### src/rtl/hazard_scoreboard_if.sv
// Hazard scoreboard bundle: ID-stage request, forwarding stages and completions
// in, forwarding selects, stall/flush controls and scoreboard state out.
interface hazard_scoreboard_if #(
  parameter int NREGS      = 32,
  parameter int FWD_STAGES = 3,
  parameter int MAX_PEND   = 4,
  parameter int CNT_W      = 32
);
  localparam int RAW = $clog2(NREGS);
  localparam int FW  = $clog2(FWD_STAGES + 1);
  localparam int PW  = $clog2(MAX_PEND + 1);

  logic                      id_valid;
  logic [RAW-1:0]            id_rs1;
  logic [RAW-1:0]            id_rs2;
  logic                      id_rs1_used;
  logic                      id_rs2_used;
  logic [RAW-1:0]            id_rd;
  logic                      id_reg_wr;
  logic                      id_long_lat;
  logic [FWD_STAGES*RAW-1:0] stg_rd;
  logic [FWD_STAGES-1:0]     stg_wr;
  logic [FWD_STAGES-1:0]     stg_ready;
  logic                      cmp_valid;
  logic [RAW-1:0]            cmp_rd;
  logic                      muldiv_busy;
  logic                      branch_mispredict;

  logic [FW-1:0]             fwd_rs1;
  logic [FW-1:0]             fwd_rs2;
  logic                      stall_if;
  logic                      stall_id;
  logic                      stall_ex;
  logic                      flush_id;
  logic                      flush_ex;
  logic [NREGS-1:0]          sb_busy;
  logic [PW-1:0]             pend_cnt;
  logic [CNT_W-1:0]          stall_cycles;

  modport master (
    output id_valid, id_rs1, id_rs2, id_rs1_used, id_rs2_used,
    output id_rd, id_reg_wr, id_long_lat,
    output stg_rd, stg_wr, stg_ready,
    output cmp_valid, cmp_rd, muldiv_busy, branch_mispredict,
    input  fwd_rs1, fwd_rs2,
    input  stall_if, stall_id, stall_ex, flush_id, flush_ex,
    input  sb_busy, pend_cnt, stall_cycles
  );

  modport slave (
    input  id_valid, id_rs1, id_rs2, id_rs1_used, id_rs2_used,
    input  id_rd, id_reg_wr, id_long_lat,
    input  stg_rd, stg_wr, stg_ready,
    input  cmp_valid, cmp_rd, muldiv_busy, branch_mispredict,
    output fwd_rs1, fwd_rs2,
    output stall_if, stall_id, stall_ex, flush_id, flush_ex,
    output sb_busy, pend_cnt, stall_cycles
  );
endinterface

### src/rtl/hazard_scoreboard.sv
// Forwarding select, stall/flush control and long-latency busy scoreboard
// for the ID stage.
module hazard_scoreboard #(
  parameter int NREGS      = 32,
  parameter int FWD_STAGES = 3,
  parameter int MAX_PEND   = 4,
  parameter int CNT_W      = 32
) (
  input logic               clk,
  input logic               rst,
  hazard_scoreboard_if.slave bus
);
  localparam int RAW = $clog2(NREGS);
  localparam int FW  = $clog2(FWD_STAGES + 1);
  localparam int PW  = $clog2(MAX_PEND + 1);

  logic [NREGS-1:0] busy_q, busy_d;
  logic [PW-1:0]    pend_q, pend_d;
  logic [CNT_W-1:0] cnt_q, cnt_d;

  logic [FW-1:0] f1, f2;
  logic          h1, h2;
  logic          rs1_chk, rs2_chk;
  logic          raw_sb, waw_sb, full, hz;
  logic          s_if, s_id, s_ex, fl_id, fl_ex;
  logic          issue, set_v, clr_v;

  assign rs1_chk = bus.id_rs1_used && (bus.id_rs1 != '0);
  assign rs2_chk = bus.id_rs2_used && (bus.id_rs2 != '0);

  // Walk oldest to youngest so the youngest match overrides.
  always_comb begin
    f1 = '0;
    h1 = 1'b0;
    f2 = '0;
    h2 = 1'b0;
    for (int s = FWD_STAGES - 1; s >= 0; s--) begin
      if (rs1_chk && bus.stg_wr[s] &&
          bus.stg_rd[s*RAW +: RAW] == bus.id_rs1) begin
        f1 = bus.stg_ready[s] ? FW'(s + 1) : '0;
        h1 = !bus.stg_ready[s];
      end
      if (rs2_chk && bus.stg_wr[s] &&
          bus.stg_rd[s*RAW +: RAW] == bus.id_rs2) begin
        f2 = bus.stg_ready[s] ? FW'(s + 1) : '0;
        h2 = !bus.stg_ready[s];
      end
    end
  end

  assign raw_sb = bus.id_valid &&
                  ((rs1_chk && busy_q[bus.id_rs1]) ||
                   (rs2_chk && busy_q[bus.id_rs2]));
  assign waw_sb = bus.id_valid && bus.id_reg_wr &&
                  (bus.id_rd != '0) && busy_q[bus.id_rd];
  assign full   = bus.id_valid && bus.id_long_lat &&
                  (pend_q == PW'(MAX_PEND));
  assign hz     = h1 || h2 || raw_sb || waw_sb || full;

  always_comb begin
    s_if  = 1'b0;
    s_id  = 1'b0;
    s_ex  = 1'b0;
    fl_id = 1'b0;
    fl_ex = 1'b0;
    issue = 1'b0;
    priority case (1'b1)
      rst: begin
        fl_id = 1'b1;
        fl_ex = 1'b1;
      end
      bus.branch_mispredict: begin
        fl_id = 1'b1;
        fl_ex = 1'b1;
        s_ex  = bus.muldiv_busy;
      end
      bus.muldiv_busy: begin
        s_if = 1'b1;
        s_id = 1'b1;
        s_ex = 1'b1;
      end
      hz: begin
        s_if  = 1'b1;
        s_id  = 1'b1;
        fl_ex = 1'b1;
      end
      default: issue = bus.id_valid;
    endcase
  end

  // Completions never bypass: the scoreboard only sees registered state.
  always_comb begin
    set_v  = issue && bus.id_long_lat && bus.id_reg_wr &&
             (bus.id_rd != '0);
    clr_v  = bus.cmp_valid && (bus.cmp_rd != '0) &&
             busy_q[bus.cmp_rd];
    busy_d = busy_q;
    if (clr_v) busy_d[bus.cmp_rd] = 1'b0;
    if (set_v) busy_d[bus.id_rd] = 1'b1;
    pend_d = pend_q + PW'(set_v) - PW'(clr_v);
    cnt_d  = cnt_q;
    if (s_id && (cnt_q != '1)) cnt_d = cnt_q + CNT_W'(1);
  end

  always_ff @(posedge clk) begin
    if (rst) begin
      busy_q <= '0;
      pend_q <= '0;
      cnt_q  <= '0;
    end else begin
      busy_q <= busy_d;
      pend_q <= pend_d;
      cnt_q  <= cnt_d;
    end
  end

  assign bus.fwd_rs1      = rst ? '0 : f1;
  assign bus.fwd_rs2      = rst ? '0 : f2;
  assign bus.stall_if     = s_if;
  assign bus.stall_id     = s_id;
  assign bus.stall_ex     = s_ex;
  assign bus.flush_id     = fl_id;
  assign bus.flush_ex     = fl_ex;
  assign bus.sb_busy      = busy_q;
  assign bus.pend_cnt     = pend_q;
  assign bus.stall_cycles = cnt_q;
endmodule

### src/flat_wrapper.sv
// flat-port wrapper written by rule: the top's interface ports become plain ports
module hazard_scoreboard_flat 
#(
  parameter int NREGS      = 32,
  parameter int FWD_STAGES = 3,
  parameter int MAX_PEND   = 4,
  parameter int CNT_W      = 32
)
  (clk, rst, bus_id_valid, bus_id_rs1, bus_id_rs2, bus_id_rs1_used, bus_id_rs2_used, bus_id_rd, bus_id_reg_wr, bus_id_long_lat, bus_stg_rd, bus_stg_wr, bus_stg_ready, bus_cmp_valid, bus_cmp_rd, bus_muldiv_busy, bus_branch_mispredict, bus_fwd_rs1, bus_fwd_rs2, bus_stall_if, bus_stall_id, bus_stall_ex, bus_flush_id, bus_flush_ex, bus_sb_busy, bus_pend_cnt, bus_stall_cycles);
  hazard_scoreboard_if #(.NREGS(NREGS), .FWD_STAGES(FWD_STAGES), .MAX_PEND(MAX_PEND), .CNT_W(CNT_W)) bus_i ();
  input logic clk;
  input logic rst;
  input wire logic [$bits(bus_i.id_valid)-1:0] bus_id_valid;
  input wire logic [$bits(bus_i.id_rs1)-1:0] bus_id_rs1;
  input wire logic [$bits(bus_i.id_rs2)-1:0] bus_id_rs2;
  input wire logic [$bits(bus_i.id_rs1_used)-1:0] bus_id_rs1_used;
  input wire logic [$bits(bus_i.id_rs2_used)-1:0] bus_id_rs2_used;
  input wire logic [$bits(bus_i.id_rd)-1:0] bus_id_rd;
  input wire logic [$bits(bus_i.id_reg_wr)-1:0] bus_id_reg_wr;
  input wire logic [$bits(bus_i.id_long_lat)-1:0] bus_id_long_lat;
  input wire logic [$bits(bus_i.stg_rd)-1:0] bus_stg_rd;
  input wire logic [$bits(bus_i.stg_wr)-1:0] bus_stg_wr;
  input wire logic [$bits(bus_i.stg_ready)-1:0] bus_stg_ready;
  input wire logic [$bits(bus_i.cmp_valid)-1:0] bus_cmp_valid;
  input wire logic [$bits(bus_i.cmp_rd)-1:0] bus_cmp_rd;
  input wire logic [$bits(bus_i.muldiv_busy)-1:0] bus_muldiv_busy;
  input wire logic [$bits(bus_i.branch_mispredict)-1:0] bus_branch_mispredict;
  output wire logic [$bits(bus_i.fwd_rs1)-1:0] bus_fwd_rs1;
  output wire logic [$bits(bus_i.fwd_rs2)-1:0] bus_fwd_rs2;
  output wire logic [$bits(bus_i.stall_if)-1:0] bus_stall_if;
  output wire logic [$bits(bus_i.stall_id)-1:0] bus_stall_id;
  output wire logic [$bits(bus_i.stall_ex)-1:0] bus_stall_ex;
  output wire logic [$bits(bus_i.flush_id)-1:0] bus_flush_id;
  output wire logic [$bits(bus_i.flush_ex)-1:0] bus_flush_ex;
  output wire logic [$bits(bus_i.sb_busy)-1:0] bus_sb_busy;
  output wire logic [$bits(bus_i.pend_cnt)-1:0] bus_pend_cnt;
  output wire logic [$bits(bus_i.stall_cycles)-1:0] bus_stall_cycles;
  assign bus_i.id_valid = bus_id_valid;
  assign bus_i.id_rs1 = bus_id_rs1;
  assign bus_i.id_rs2 = bus_id_rs2;
  assign bus_i.id_rs1_used = bus_id_rs1_used;
  assign bus_i.id_rs2_used = bus_id_rs2_used;
  assign bus_i.id_rd = bus_id_rd;
  assign bus_i.id_reg_wr = bus_id_reg_wr;
  assign bus_i.id_long_lat = bus_id_long_lat;
  assign bus_i.stg_rd = bus_stg_rd;
  assign bus_i.stg_wr = bus_stg_wr;
  assign bus_i.stg_ready = bus_stg_ready;
  assign bus_i.cmp_valid = bus_cmp_valid;
  assign bus_i.cmp_rd = bus_cmp_rd;
  assign bus_i.muldiv_busy = bus_muldiv_busy;
  assign bus_i.branch_mispredict = bus_branch_mispredict;
  assign bus_fwd_rs1 = bus_i.fwd_rs1;
  assign bus_fwd_rs2 = bus_i.fwd_rs2;
  assign bus_stall_if = bus_i.stall_if;
  assign bus_stall_id = bus_i.stall_id;
  assign bus_stall_ex = bus_i.stall_ex;
  assign bus_flush_id = bus_i.flush_id;
  assign bus_flush_ex = bus_i.flush_ex;
  assign bus_sb_busy = bus_i.sb_busy;
  assign bus_pend_cnt = bus_i.pend_cnt;
  assign bus_stall_cycles = bus_i.stall_cycles;
  hazard_scoreboard #(.NREGS(NREGS), .FWD_STAGES(FWD_STAGES), .MAX_PEND(MAX_PEND), .CNT_W(CNT_W)) u_core (.clk(clk), .rst(rst), .bus(bus_i));
endmodule
### config.mk
export PLATFORM = asap7
export DESIGN_NAME = hazard_scoreboard_flat
export DESIGN_NICKNAME = d
export VERILOG_FILES = /design/src/rtl/hazard_scoreboard_if.sv /design/src/rtl/hazard_scoreboard.sv /design/src/flat_wrapper.sv
export SDC_FILE = /design/constraint.sdc
export NUM_CORES = 1
export LEC_CHECK = 0
export BUFFER_PORTS_ARGS = -buffer_cell BUFx4_ASAP7_75t_R
export CAP_MARGIN = 0
export CORE_MARGIN = 2
export CORE_UTILIZATION = 35
export CORNER = TC
export CTS_CLUSTER_DIAMETER = 50
export DETAILED_ROUTE_END_ITERATION = 7
export PLACE_DENSITY = 0.61
export SLEW_MARGIN = 10
export SYNTH_ARGS = -nofsm -noshare
export SYNTH_HDL_FRONTEND = slang
export SYNTH_SLANG_ARGS = --single-unit
### constraint.sdc
# times in ps, capacitances in fF
create_clock -name clk -period 770 [get_ports clk]
set_clock_uncertainty 20 [all_clocks]
set_input_delay 154 -clock clk [delete_from_list [all_inputs] [get_ports clk]]
set_output_delay 154 -clock clk [all_outputs]
set_load 2 [all_outputs]
# Yosys cells after proc, flatten, opt, wreduce, memory -nomap -nowiden
# Cells that the tools add are included.
dict set report word_totals {
  register_bits 67
  inputBits 51
}
dict set report op_classes {
  addsub 3
  bitwise_logic 3
  reduce_logical 42
  n_eq_ne 8
  muxes 47
  n_lt_le_gt_ge 6
}
# cell count
set ops {}
lappend ops {{$mux W32} 2}
lappend ops {{$add A32 B1 Y32 const B} 1}
lappend ops {{$and A32 B32 Y32} 1}
lappend ops {{$ne A32 B32 Y1 const B} 1}
lappend ops {{$not A32 Y32} 1}
lappend ops {{$or A32 B32 Y32} 1}
lappend ops {{$eq A5 B5 Y1} 6}
lappend ops {{$logic_and A1 B1 Y1} 30}
lappend ops {{$mux W1} 29}
lappend ops {{$lt A5 B6 Y1 const B} 4}
lappend ops {{$bmux W1 S5} 4}
lappend ops {{$mux W2} 10}
lappend ops {{$reduce_bool A5 Y1} 4}
lappend ops {{$demux W1 S5} 2}
lappend ops {{$ge A5 B1 Y1 const B} 2}
lappend ops {{$logic_or A1 B1 Y1} 5}
lappend ops {{$add A3 B1 Y3} 1}
lappend ops {{$eq A3 B3 Y1 const B} 1}
lappend ops {{$logic_not A1 Y1} 3}
lappend ops {{$sub A3 B1 Y3} 1}

# Depth between registers and ports, before layout
# Gate-level depths: netlist of the first run.
dict set report logic_depth {
  word_depth 20
  depth_mapped 14
  depth_no_buf 12
}

# Worst setup path after synthesis of the first run
# OpenSTA, ideal clock, no wires.
dict set report synth_timing {
  path_kind {input to output}
  start {in bus_id_rs2[2]}
  end {out bus_stall_if}
  path_stages 11
  slack_ps 95.6
  required_ps 596.0
  n_path_buf 3
  arrival_ps 500.4
  cell_sequence {BUFx4f > XOR2x2 > OR4x1 > OR4x1 > AO32x1 > OR3x1 > OR3x1 > OR2x2 > BUFx3 > AND2x2 > BUFx2}
}
dict set report synth_via {
  elab_chain_cells 15
  elab_cells_between_ends 27
  cone_classes {eq/ne: 3; mux: 9; reduce/logical: 15}
}
# item line
set synth_rtl {}
lappend synth_rtl {{from (decl)} flat_wrapper.sv:15} ;# input wire logic [$bits(bus_i.id_rs2)-1:0] bus_id_rs2;
lappend synth_rtl {{branches (longest 8 deep; another with $bmux W1 S5)} --}
lappend synth_rtl {{$logic_or A1 B1 Y1 (*) (3 in series)} hazard_scoreboard.sv:58} ;# assign hz = h1 || h2 || raw_sb || waw_sb || full;
lappend synth_rtl {{$mux W1 (*) (4 in series)} --}
lappend synth_rtl {{to (decl)} flat_wrapper.sv:30} ;# output wire logic [$bits(bus_i.stall_if)-1:0] bus_stall_if;
# Every way passes the cells marked *. The select of a mux whose other input is x is not followed.

# Worst setup path after layout of the first run
dict set report layout_timing {
  start {in bus_id_rs2[0]}
  end {out bus_stall_id}
}
dict set report layout_via {
  elab_chain_cells 15
  elab_cells_between_ends 27
  cone_classes {eq/ne: 3; mux: 9; reduce/logical: 15}
}
# item line
set layout_rtl {}
lappend layout_rtl {{branches (longest 8 deep; another with $bmux W1 S5)} --}
lappend layout_rtl {{$logic_or A1 B1 Y1 (*) (3 in series)} hazard_scoreboard.sv:58}
lappend layout_rtl {{$mux W1 (*) (4 in series)} hazard_scoreboard.sv:67} ;# priority case (1'b1)
lappend layout_rtl {{to (decl)} flat_wrapper.sv:31} ;# output wire logic [$bits(bus_i.stall_id)-1:0] bus_stall_id;
# Marked as above.

==> run summary, run 1 <==
Status: finished, final reports clean
CP Data Required Time: 596 ps
Site row count: 55
Via density: 7.44
Final setup vio count: 0
Final hold violations: 0
VDD IR-drop max: 1380 uV
Pwr/cell area: 2580 mW/mm2
FF-to-FF Start: u_core.bus.sb_busy[15]$_SDFF_PP0_
Worst Path Arrival: 543 ps
Mapped Cells: 719
Drt pass-1 iters: 3
Pin count of the biggest net entering global routing: 53
Critical Path, Cell by Cell: BUFx4 -> XOR2x2 -> OR4x1 -> OR4x1 -> AO32x1 -> OR3x1 -> OR3x1 -> OR2x2 -> AND2x2 -> BUFx4
Crit Path Class: in2out
Min Hold Slack: 42.4 ps
Crit. End Element: output pin
Layout area overhead: 18.2%
Fmax: 1390 MHz
Count of cell types in the netlist: 38
R2R cell count: 9
Worst rel slew slack: 0.604
Commonest non-fill, non-tap cell in the layout: BUFx4
Share of layout cells above drive strength 1: 0.373
Initial core utilization: 0.360
Post-layout instance area: 95.6 um2
Latest clock arrival within the worst-skew pair: 65 ps
Slew Viols, Final: 0
Die Y-Extent: 19.2 um
Yosys Warn Count: 1
Antenna viol nets, final: 0
IO Count: 127
Post-CTS Setup Bufs: 0
Vias in the first global route: 6190
Post-layout util: 0.426
Area after DPL: 93.4 um2
Worst path top cell family by delay: simple AND/OR/NAND/NOR gates
Delay of the slowest critical-path stage: 56 ps
Total grt overflow: 0
Flop-to-flop setup slack: 267 ps
Routed len/inst: 2.55 um
Critical path peak fanout: 22
Crit Reg-Reg Endpoint: u_core.bus.sb_busy[24]$_SDFF_PP0_
#FFs+latches synth: 66
CORE AREA: 225 um2
M3 wire length: 1050 um
Avg Cell Area, Syn: 0.113 um2
N_diodes: 0
CP bufs+invs: 2
Register area share after synthesis: 0.238
Global-route wire length before repair: 3520 um
Maxcap violations: 0
Worst setup endpoint: bus_stall_id
Final period utilization: 0.931
DR WL M4: 211 um
Critical Path Start Type: input pin
Clock sink count: 66
Crit-path slowest cell: OR4x1
Global Route Usage Sum: 0.0748
CTS clk-pin slew, worst paths: 24 ps
Drt total wl: 2360 um
HP Class: reg2reg
Cts repair resizes: 0
Max H-tree Level: 3
Yosys top cell by area: DFFHQNx1
M2 Routed Length: 1020 um
Post-route DRC: 0
Unrepaired setup endpoints after global routing: false
CP startpoint: bus_id_rs2[0]
Post-detail-place hpwl: 1870 um
TNS Setup: 0 ps
Leak pwr: 0.0940 uW
CTS tree: built
Yosys top cell area share: 0.238
Die area: 369 um2
Most frequent cells in the layout: BUFx4, INVx1, DFFHQNx1
Vias: 6886
Crit path time final: 717 ps
Root buffer cell: BUFx4
Nets: 863
CTS Hold Bufs: 0
Clock Path Buffers: 2
Die W: 19.2 um
Syn Nets: 771
Crit path depth: 10
Initial DRC Count: 152
PortBufs: 125
Mapped Area: 80.9 um2
Worst Tran Pin Value: 127 ps
CTS Buf Count: 9
RePlAce Congestion: 0.589
Top cells by area, synth: DFFHQNx1, OA211x2, AO21x1, INVx1, NAND2x1
## state kept, by name, summed over array words and instances (netlist names)
signal	cells
u_core.bus.pend_cnt	3
u_core.bus.sb_busy	31
u_core.bus.stall_cycles	32
## cells in the mapped netlist (all sizes together)
| master | count |
|---|---|
| XOR2 | 14 |
| OA211 | 57 |
| AOI21 | 19 |
| OAI21 | 22 |
| OR5 | 11 |
| FA | 1 |
| AOI221 | 2 |
| AO221 | 3 |
| AOI22 | 2 |
| AND3 | 42 |
| AND4 | 14 |
| NAND2 | 51 |
| NAND3 | 1 |
| INV | 101 |
| AO32 | 10 |
| DFFHQN | 66 |
| AO222 | 1 |
| NOR3 | 1 |
| AND2 | 37 |
| OR2 | 14 |
| AND5 | 1 |
| OA21 | 13 |
| AOI211 | 9 |
| OA31 | 2 |
| TIELO | 1 |
| OR4 | 23 |
| AO22 | 13 |
| OR3 | 24 |
| AO21 | 65 |
| BUF | 46 |
| XNOR2 | 19 |
| NOR2 | 34 |
## area by class of cell
class	instances	area, um2
Clock inverter	5	0.714
Clock buffer	11	1.47
Sequential cell	66	19.2
Tap cell	110	3.21
Inverter	101	4.42
Fill cell	1209	129
Tie cell	1	0.0437
Timing Repair Buffer	127	12.9
Multi-Input combinational cell	505	53.6
## how the worst min path moves through the flow
stage | cells after the start | start | slack, ps | to
2_1_floorplan | 1 | u_core.bus.stall_cycles[7]$_SDFFE_PP0P_ | 37 | u_core.bus.stall_cycles[7]$_SDFFE_PP0P_
3_3_place_gp | 1 | u_core.bus.stall_cycles[31]$_SDFFE_PP0P_ | 42 | u_core.bus.stall_cycles[31]$_SDFFE_PP0P_
3_5_place_dp | 1 | u_core.bus.stall_cycles[31]$_SDFFE_PP0P_ | 43 | u_core.bus.stall_cycles[31]$_SDFFE_PP0P_
4_1_cts | 1 | u_core.bus.stall_cycles[31]$_SDFFE_PP0P_ | 42 | u_core.bus.stall_cycles[31]$_SDFFE_PP0P_
5_1_grt | 1 | u_core.bus.stall_cycles[31]$_SDFFE_PP0P_ | 45 | u_core.bus.stall_cycles[31]$_SDFFE_PP0P_
6_report | 1 | u_core.bus.stall_cycles[31]$_SDFFE_PP0P_ | 42 | u_core.bus.stall_cycles[31]$_SDFFE_PP0P_
## report_power, final
part           internal [uW]  switching, uW  total [uW]
combinational           28.6           30.8        59.4
clock                   40.3           43.3        83.6
sequential               102           1.04         103
total                    171           75.1         246
## cells by family after synthesis
logic type      after synthesis  synth area share
simple gates                253             0.290
compound gates              218             0.304
buf+inv                     147            0.0994
flops                        66             0.238
xor+xnor                     33            0.0654
fa+ha+maj                     1           0.00252
other cells                   1          0.000540
## routing by layer
layer | share of wire | global-route usage
M5 | 0.034 | 0.0197
M3 | 0.45 | 0.138
M4 | 0.089 | 0.0236
M2 | 0.43 | 0.184
M6 | 0 | 0
M7 | 0 | 0
## through the flow
step | power [uW] | setup WS [ps] | cells
finish | 246 | 52.9 | 926
global route | 253 | 42.8 | 926
CTS | 247 | 52.1 | 926
detailed placement | 167 | 53.4 | 910
global placement | 167 | 56.1 | 910
floorplan | 154 | 95.6 | 719
Power figures use the tool's default switching activity.
==> inputs of run 2 (changes only) <==
--- a/config.mk
+++ b/config.mk
@@ -5,6 +5,7 @@
 export SDC_FILE = /design/constraint.sdc
 export NUM_CORES = 1
 export LEC_CHECK = 0
+export ABC_AREA = 1
 export BUFFER_PORTS_ARGS = -buffer_cell BUFx4_ASAP7_75t_R
 export CAP_MARGIN = 0
 export CORE_MARGIN = 2
@@ -12,7 +13,7 @@
 export CORNER = TC
 export CTS_CLUSTER_DIAMETER = 50
 export DETAILED_ROUTE_END_ITERATION = 7
-export PLACE_DENSITY = 0.61
+export PLACE_DENSITY = 0.63
 export SLEW_MARGIN = 10
 export SYNTH_ARGS = -nofsm -noshare
 export SYNTH_HDL_FRONTEND = slang
==> run summary, run 2 <==
Post-layout util: 0.393 (-0.0327)
Post-CTS Setup Bufs: 0 (unchanged)
Routed len/inst: 2.59 um (+1.7%)
Post-detail-place hpwl: 2330 um (+25%)
CTS Buf Count: 9 (unchanged)
Avg Cell Area, Syn: 0.123 um2 (+9.5%)
Syn Nets: 999 (+30%)
CTS Hold Bufs: 0 (unchanged)
Latest clock arrival within the worst-skew pair: 66 ps (about the same)
Dominant synthesized flop cell: DFFHQNx1
Maxcap violations: 0 (unchanged)
Root buffer cell: BUFx4
Worst Tran Pin Value: 234 ps (+108 ps)
CP bufs+invs: 3 (+1)
CTS tree: built
Delay of the slowest critical-path stage: 47 ps (-9 ps)
RePlAce Congestion: 0.580 (-1.6%)
PortBufs: 125 (unchanged)
Post-Place Cells: 1155 (+27%)
Yosys top cell area share: 0.165 (-0.0729)
Slew Viols, Final: 0 (unchanged)
CORE AREA: 329 um2 (+47%)
Switching power: 84.8 uW (+13%)
Top cells by area, synth: DFFHQNx1, AOI21x1, OAI21x1, NAND3x2, NAND2x1
Crit Path Class: in2out
Crit-path slowest cell: NOR2x1
Drt total wl: 3030 um (+29%)
Vias in the first global route: 7658 (+24%)
Unrepaired setup endpoints after global routing: false
P_int: 166 uW (-2.7%)
Max H-tree Level: 3 (unchanged)
Clock power frac: 0.334 (-0.005)
Die W: 22.3 um (+16%)
Layout area overhead: 10.9%
FF/Latch Area: 19.2 um2 (unchanged)
Multi-input logic area: 84.9 um2 (+58%)
#FFs+latches synth: 66 (unchanged)
Count of cell types in the netlist: 41 (+7.9%)
FF-to-FF Start: u_core.bus.stall_cycles[0]$_SDFFE_PP0P_
Pwr/cell area: 1940 mW/mm2 (-25%)
Mapped Cells: 947 (+32%)
Worst path most repeated cell: NOR2x1
Crit. End Element: output pin
Min-delay src: u_core.bus.stall_cycles[31]$_SDFFE_PP0P_
Critical Path, Cell by Cell: BUFx4 -> INVx2 -> NOR2x1 -> AOI22x1 -> AND3x1 -> NOR2x1 -> NOR2x1 -> NOR2x1 -> OAI21x1 -> NAND3x2 -> AO21x1 -> BUFx4
Yosys top cell by area: DFFHQNx1
Fill cell count: 1642 (+36%)
Total power draw: 251 uW (+2.0%)
Pin count of the biggest net entering global routing: 49 (-7.5%)
Cell Count, Final, Fillers Out: 1171 (+26%)
Critical path peak fanout: 17 (-23%)
Post-route DRC: 0 (unchanged)
Initial DRC Count: 103 (-32%)
IO Count: 127 (unchanged)
Die area: 496 um2 (+34%)
Comb pwr share: 0.263 (+0.022)
Commonest cells in the synthesized netlist: AOI21x1, OAI21x1, INVx1
Most frequent cells in the layout: BUFx4, AOI21x1, OAI21x1
Leak pwr: 0.116 uW (+24%)
Initial core utilization: 0.355 (-0.00592)
Total grt overflow: 0 (unchanged)
Max FFs per register: 32 (unchanged)
Count leader, synth: AOI21x1
Die Y-Extent: 22.3 um (+16%)
Sequential Power Share: 0.403 (-0.017)
Drt pass-1 iters: 4 (+1)
Status: finished, final reports clean
Vias: 8602 (+25%)
Mapped Area: 117 um2 (+44%)
Antenna viol nets, final: 0 (unchanged)
Critical Path Start Type: input pin
Final hold violations: 0 (unchanged)
Asr flop ratio synth: 0 (unchanged)
Global Route Usage Sum: 0.0732 (-0.00160)
CTS clk-pin slew, worst paths: 24 ps (about the same)
Site row count: 67 (+22%)
Worst rel slew slack: 0.267 (-0.337)
Clock sink count: 66 (unchanged)
N_diodes: 0 (unchanged)
Clock Path Buffers: 2 (unchanged)
VDD IR-drop max: 842 uV (-39%)
Yosys Warn Count: 1 (unchanged)
Share of layout cells above drive strength 1: 0.287 (-0.0852)
Nets: 1084 (+26%)
Fmax: 1500 MHz (+7.2%)
Switching power share of the total: 0.337 (+0.0324)
Commonest non-fill, non-tap cell in the layout: BUFx4
Via density: 7.35 (-1.2%)
Final period utilization: 0.868 (-0.0628)
Crit path time final: 669 ps (-48.4 ps)
Register area share after synthesis: 0.165 (-0.0729)
Cts repair resizes: 0 (unchanged)
Worst Path Arrival: 495 ps (-48 ps)
Global-route wire length before repair: 4580 um (+30%)
CP startpoint: bus_id_rs1[0]
HP Class: reg2reg
Final setup vio count: 0 (unchanged)
Worst path top cell family by delay: simple AND/OR/NAND/NOR gates
CP Data Required Time: 596 ps (about the same)
TNS Setup: 0 ps (unchanged)
run 2: cell count changes after synthesis, sizes merged, moves of 16 or more:
cell / delta
AOI21: +99
OR4: -21
XOR2: +36
NAND2: +46
OA211: -57
OAI21: +91
OR3: -16
NAND3: +80
AO21: -59
INV: +28
NOR2: +55
AND2: -18
run 2: layout make-up:
type | instances | area share
Multi-Input combinational cell | 694 | 0.656
Clock buffer | 14 | 0.0137
Tie cell | 1 | 0.000338
Tap cell | 134 | 0.0302
Inverter | 129 | 0.0462
Sequential cell | 66 | 0.149
Timing Repair Buffer | 131 | 0.104
Clock inverter | 2 | 0.00135
run 2: logic make-up (layout without fill, tap and decap cells):
family,Yosys count,in the layout,synth area share
AO/OA/AOI/OAI,266,266,0.269
XOR/XNOR,62,62,0.0853
adder cells (fa/ha/maj),1,1,0.00175
buffers and inverters,186,276,0.107
flip-flops,66,66,0.165
other,1,1,0.000375
AND/OR/NAND/NOR,365,365,0.372
run 2: power groups by stage:
stage	Sequential, uW	Clock, uW	Combinational, uW
6_report	101	84.1	66.1
5_1_grt	101	88.7	68.9
4_1_cts	101	85.0	66.3
3_5_place_dp	106	0	66.1
3_3_place_gp	106	0	66.0
2_1_floorplan	106	0	57.6
run 2: path summary, 6_finish.rpt:
| path | end | slack [ps] | depth (start not counted) |
|---|---|---|---|
| max | bus_flush_ex | 101 | 12 |
| min | u_core.bus.stall_cycles[31]$_SDFFE_PP0P_ | 38 | 1 |
| min reg2reg | u_core.bus.stall_cycles[31]$_SDFFE_PP0P_ | 38 | 1 |
| max reg2reg | u_core.bus.stall_cycles[7]$_SDFFE_PP0P_ | 299 | 11 |
run 2: routing by layer:
layer  wire [um]  track usage  share of wire  vias to the layer above
M1             -            -              -                     3255
M2          1180        0.164           0.39                     4808
M7             0            0              0                        -
M5            88       0.0181          0.029                        0
M4           276       0.0250          0.091                       83
M6             0            0              0                        0
M3          1480        0.147           0.49                      456
run 2: metrics by stage:
step                      hold slack [ps]  setup WS, ps  instance area [um2]
after floorplan                      34.7           162                  117
after global placement               37.2           111                  128
after detailed placement             38.3           110                  128
after CTS                            38.3           108                  129
after global routing                 40.7          93.6                  129
final                                37.9           101                  129
==> inputs of run 3 (changes only) <==
--- a/config.mk
+++ b/config.mk
@@ -5,7 +5,6 @@
 export SDC_FILE = /design/constraint.sdc
 export NUM_CORES = 1
 export LEC_CHECK = 0
-export ABC_AREA = 1
 export BUFFER_PORTS_ARGS = -buffer_cell BUFx4_ASAP7_75t_R
 export CAP_MARGIN = 0
 export CORE_MARGIN = 2
@@ -13,7 +12,8 @@
 export CORNER = TC
 export CTS_CLUSTER_DIAMETER = 50
 export DETAILED_ROUTE_END_ITERATION = 7
-export PLACE_DENSITY = 0.63
+export PLACE_DENSITY = 0.64
+export SKIP_CTS_REPAIR_TIMING = 1
 export SLEW_MARGIN = 10
 export SYNTH_ARGS = -nofsm -noshare
 export SYNTH_HDL_FRONTEND = slang
==> run summary, run 3 (synthesis results as in run 1) <==
Status: finished, final reports clean
Share of layout cells above drive strength 1: 0.373 (+0.0852)
CP Data Required Time: 596 ps (about the same)
Max H-tree Level: 3 (unchanged)
Switching power share of the total: 0.310 (-0.0276)
Post-route DRC: 0 (unchanged)
CTS clk-pin slew, worst paths: 22 ps (-2 ps)
RePlAce Congestion: 0.589 (+1.7%)
Antenna viol nets, final: 0 (unchanged)
Leak pwr: 0.0935 uW (-20%)
Die Y-Extent: 19.2 um (-14%)
Sequential Power Share: 0.438 (+0.035)
N_diodes: 0 (unchanged)
HP Class: reg2reg
Post-detail-place hpwl: 1860 um (-20%)
Global Route Usage Sum: 0.0749 (+0.00171)
Final period utilization: 0.925 (+0.0570)
Max FFs per register: 32 (unchanged)
Comb pwr share: 0.251 (-0.012)
Die W: 19.2 um (-14%)
Drt total wl: 2360 um (-22%)
Layout area overhead: 17.5%
Drt pass-1 iters: 5 (+1)
Vias in the first global route: 6276 (-18%)
Critical path peak fanout: 22 (+5)
Critical Path Start Type: input pin
Switching power: 73.2 uW (-14%)
Initial core utilization: 0.360 (+0.00592)
Routed len/inst: 2.55 um (-1.7%)
IO Count: 127 (unchanged)
Clock sink count: 66 (unchanged)
Total grt overflow: 0 (unchanged)
CTS Buf Count: 9 (unchanged)
CTS tree: built
FF-to-FF Start: u_core.bus.sb_busy[15]$_SDFF_PP0_
Flop-to-flop setup slack: 270 ps (-29 ps)
PortBufs: 125 (unchanged)
P_int: 163 uW (-2.1%)
Post-Place Cells: 910 (-21%)
Pin count of the biggest net entering global routing: 53 (+8.2%)
Global-route wire length before repair: 3510 um (-23%)
Cell Count, Final, Fillers Out: 926 (-21%)
Site row count: 55 (-18%)
Crit Path Class: in2out
Worst setup slack after layout: 57.4 ps (-43.9 ps)
Clock Path Buffers: 2 (unchanged)
Fmax: 1400 MHz (-6.2%)
VDD IR-drop max: 702 uV (-17%)
Min-delay src: u_core.bus.stall_cycles[31]$_SDFFE_PP0P_
Maxcap violations: 0 (unchanged)
Worst Path Arrival: 539 ps (+44 ps)
Max layer used: M6
Latest clock arrival within the worst-skew pair: 66 ps (about the same)
DR WL M4: 244 um (-12%)
Pwr/cell area: 2480 mW/mm2 (+28%)
Final hold violations: 0 (unchanged)
Unrepaired setup endpoints after global routing: false
Nets: 863 (-20%)
Commonest non-fill, non-tap cell in the layout: BUFx4
Most frequent cells in the layout: BUFx4, INVx1, DFFHQNx1
M3 wire length: 1040 um (-30%)
Via density: 7.62 (+3.8%)
Crit. End Element: output pin
Vias: 7058 (-18%)
TNS Setup: 0 ps (unchanged)
CP startpoint: bus_id_rs2[0]
Root buffer cell: BUFx4
Die area: 369 um2 (-26%)
M2 Routed Length: 981 um (-17%)
Clock power frac: 0.311 (-0.023)
Final setup vio count: 0 (unchanged)
Crit path time final: 713 ps (+43.9 ps)
Worst rel slew slack: 0.563 (+0.296)
Dpl ws: 54.5 ps (-55.1 ps)
Worst Tran Pin Value: 140 ps (-94.6 ps)
CORE AREA: 225 um2 (-32%)
Slew Viols, Final: 0 (unchanged)
Initial DRC Count: 270 (+160%)
## run 3: cell types whose count changed in the layout (fill, tap and decap cells not counted), sizes merged, moves of 16 or more
cell   previous run  this run
NOR2             89        34
OAI21           113        22
OR4               2        23
XOR2             50        14
NAND2            97        51
INV             131       106
AOI21           118        19
AO21              6        65
NAND3            81         1
AND2             19        37
OA211             0        57
OR3               8        24
## run 3: worst max-delay path, cell delays in order
cell and delay [ps]:
BUFx4 37, XOR2x2 36, OR4x1 37, OR4x1 55
AO32x1 39, OR3x1 35, OR3x1 43, OR2x2 42
AND2x2 29, BUFx4 28
## run 3: final timing paths
check | end | cells past startpoint
setup / recovery | bus_stall_if | 10
hold / removal | u_core.bus.stall_cycles[31]$_SDFFE_PP0P_ | 1
setup reg to reg | u_core.bus.stall_cycles[12]$_SDFFE_PP0P_ | 10
hold reg to reg | u_core.bus.stall_cycles[31]$_SDFFE_PP0P_ | 1
## run 3: metrics by stage
stage | area, um2 | hold WS, ps | utilization | total power [uW]
global placement | 93.4 | 42.5 | 0.416 | 167
floorplan | 80.9 | 36.9 | - | 154
detailed placement | 93.4 | 42.5 | 0.416 | 167
global route | 95.1 | 43.9 | 0.424 | 243
CTS | 95.1 | 42.5 | 0.424 | 237
finish | 95.1 | 42.7 | 0.424 | 236
## run 3: power by group through the flow
stage,Sequential (uW),Clock (uW),Combinational [uW]
2_1_floorplan,108,0,46.1
3_3_place_gp,108,0,59.1
3_5_place_dp,108,0,59.2
4_1_cts,103,74.2,59.4
5_1_grt,103,77.4,62.0
6_report,103,73.5,59.3
## run 3: routing by layer
layer  track usage  vias up
M7               0        -
M6               0        0
M5          0.0214        2
M4          0.0252       79
M3           0.139      472
M2           0.180     3800
M1               -     2705
## run 3: final cells by class
cell class,count,area [um2]
clock inverters,5,0.437
multi-input cells,505,53.6
inverters,101,4.42
fillers,1219,129
repair buffers,127,12.9
tie cells,1,0.0437
clock buffers,11,1.24
flip-flops and latches,66,19.2
well taps,110,3.21
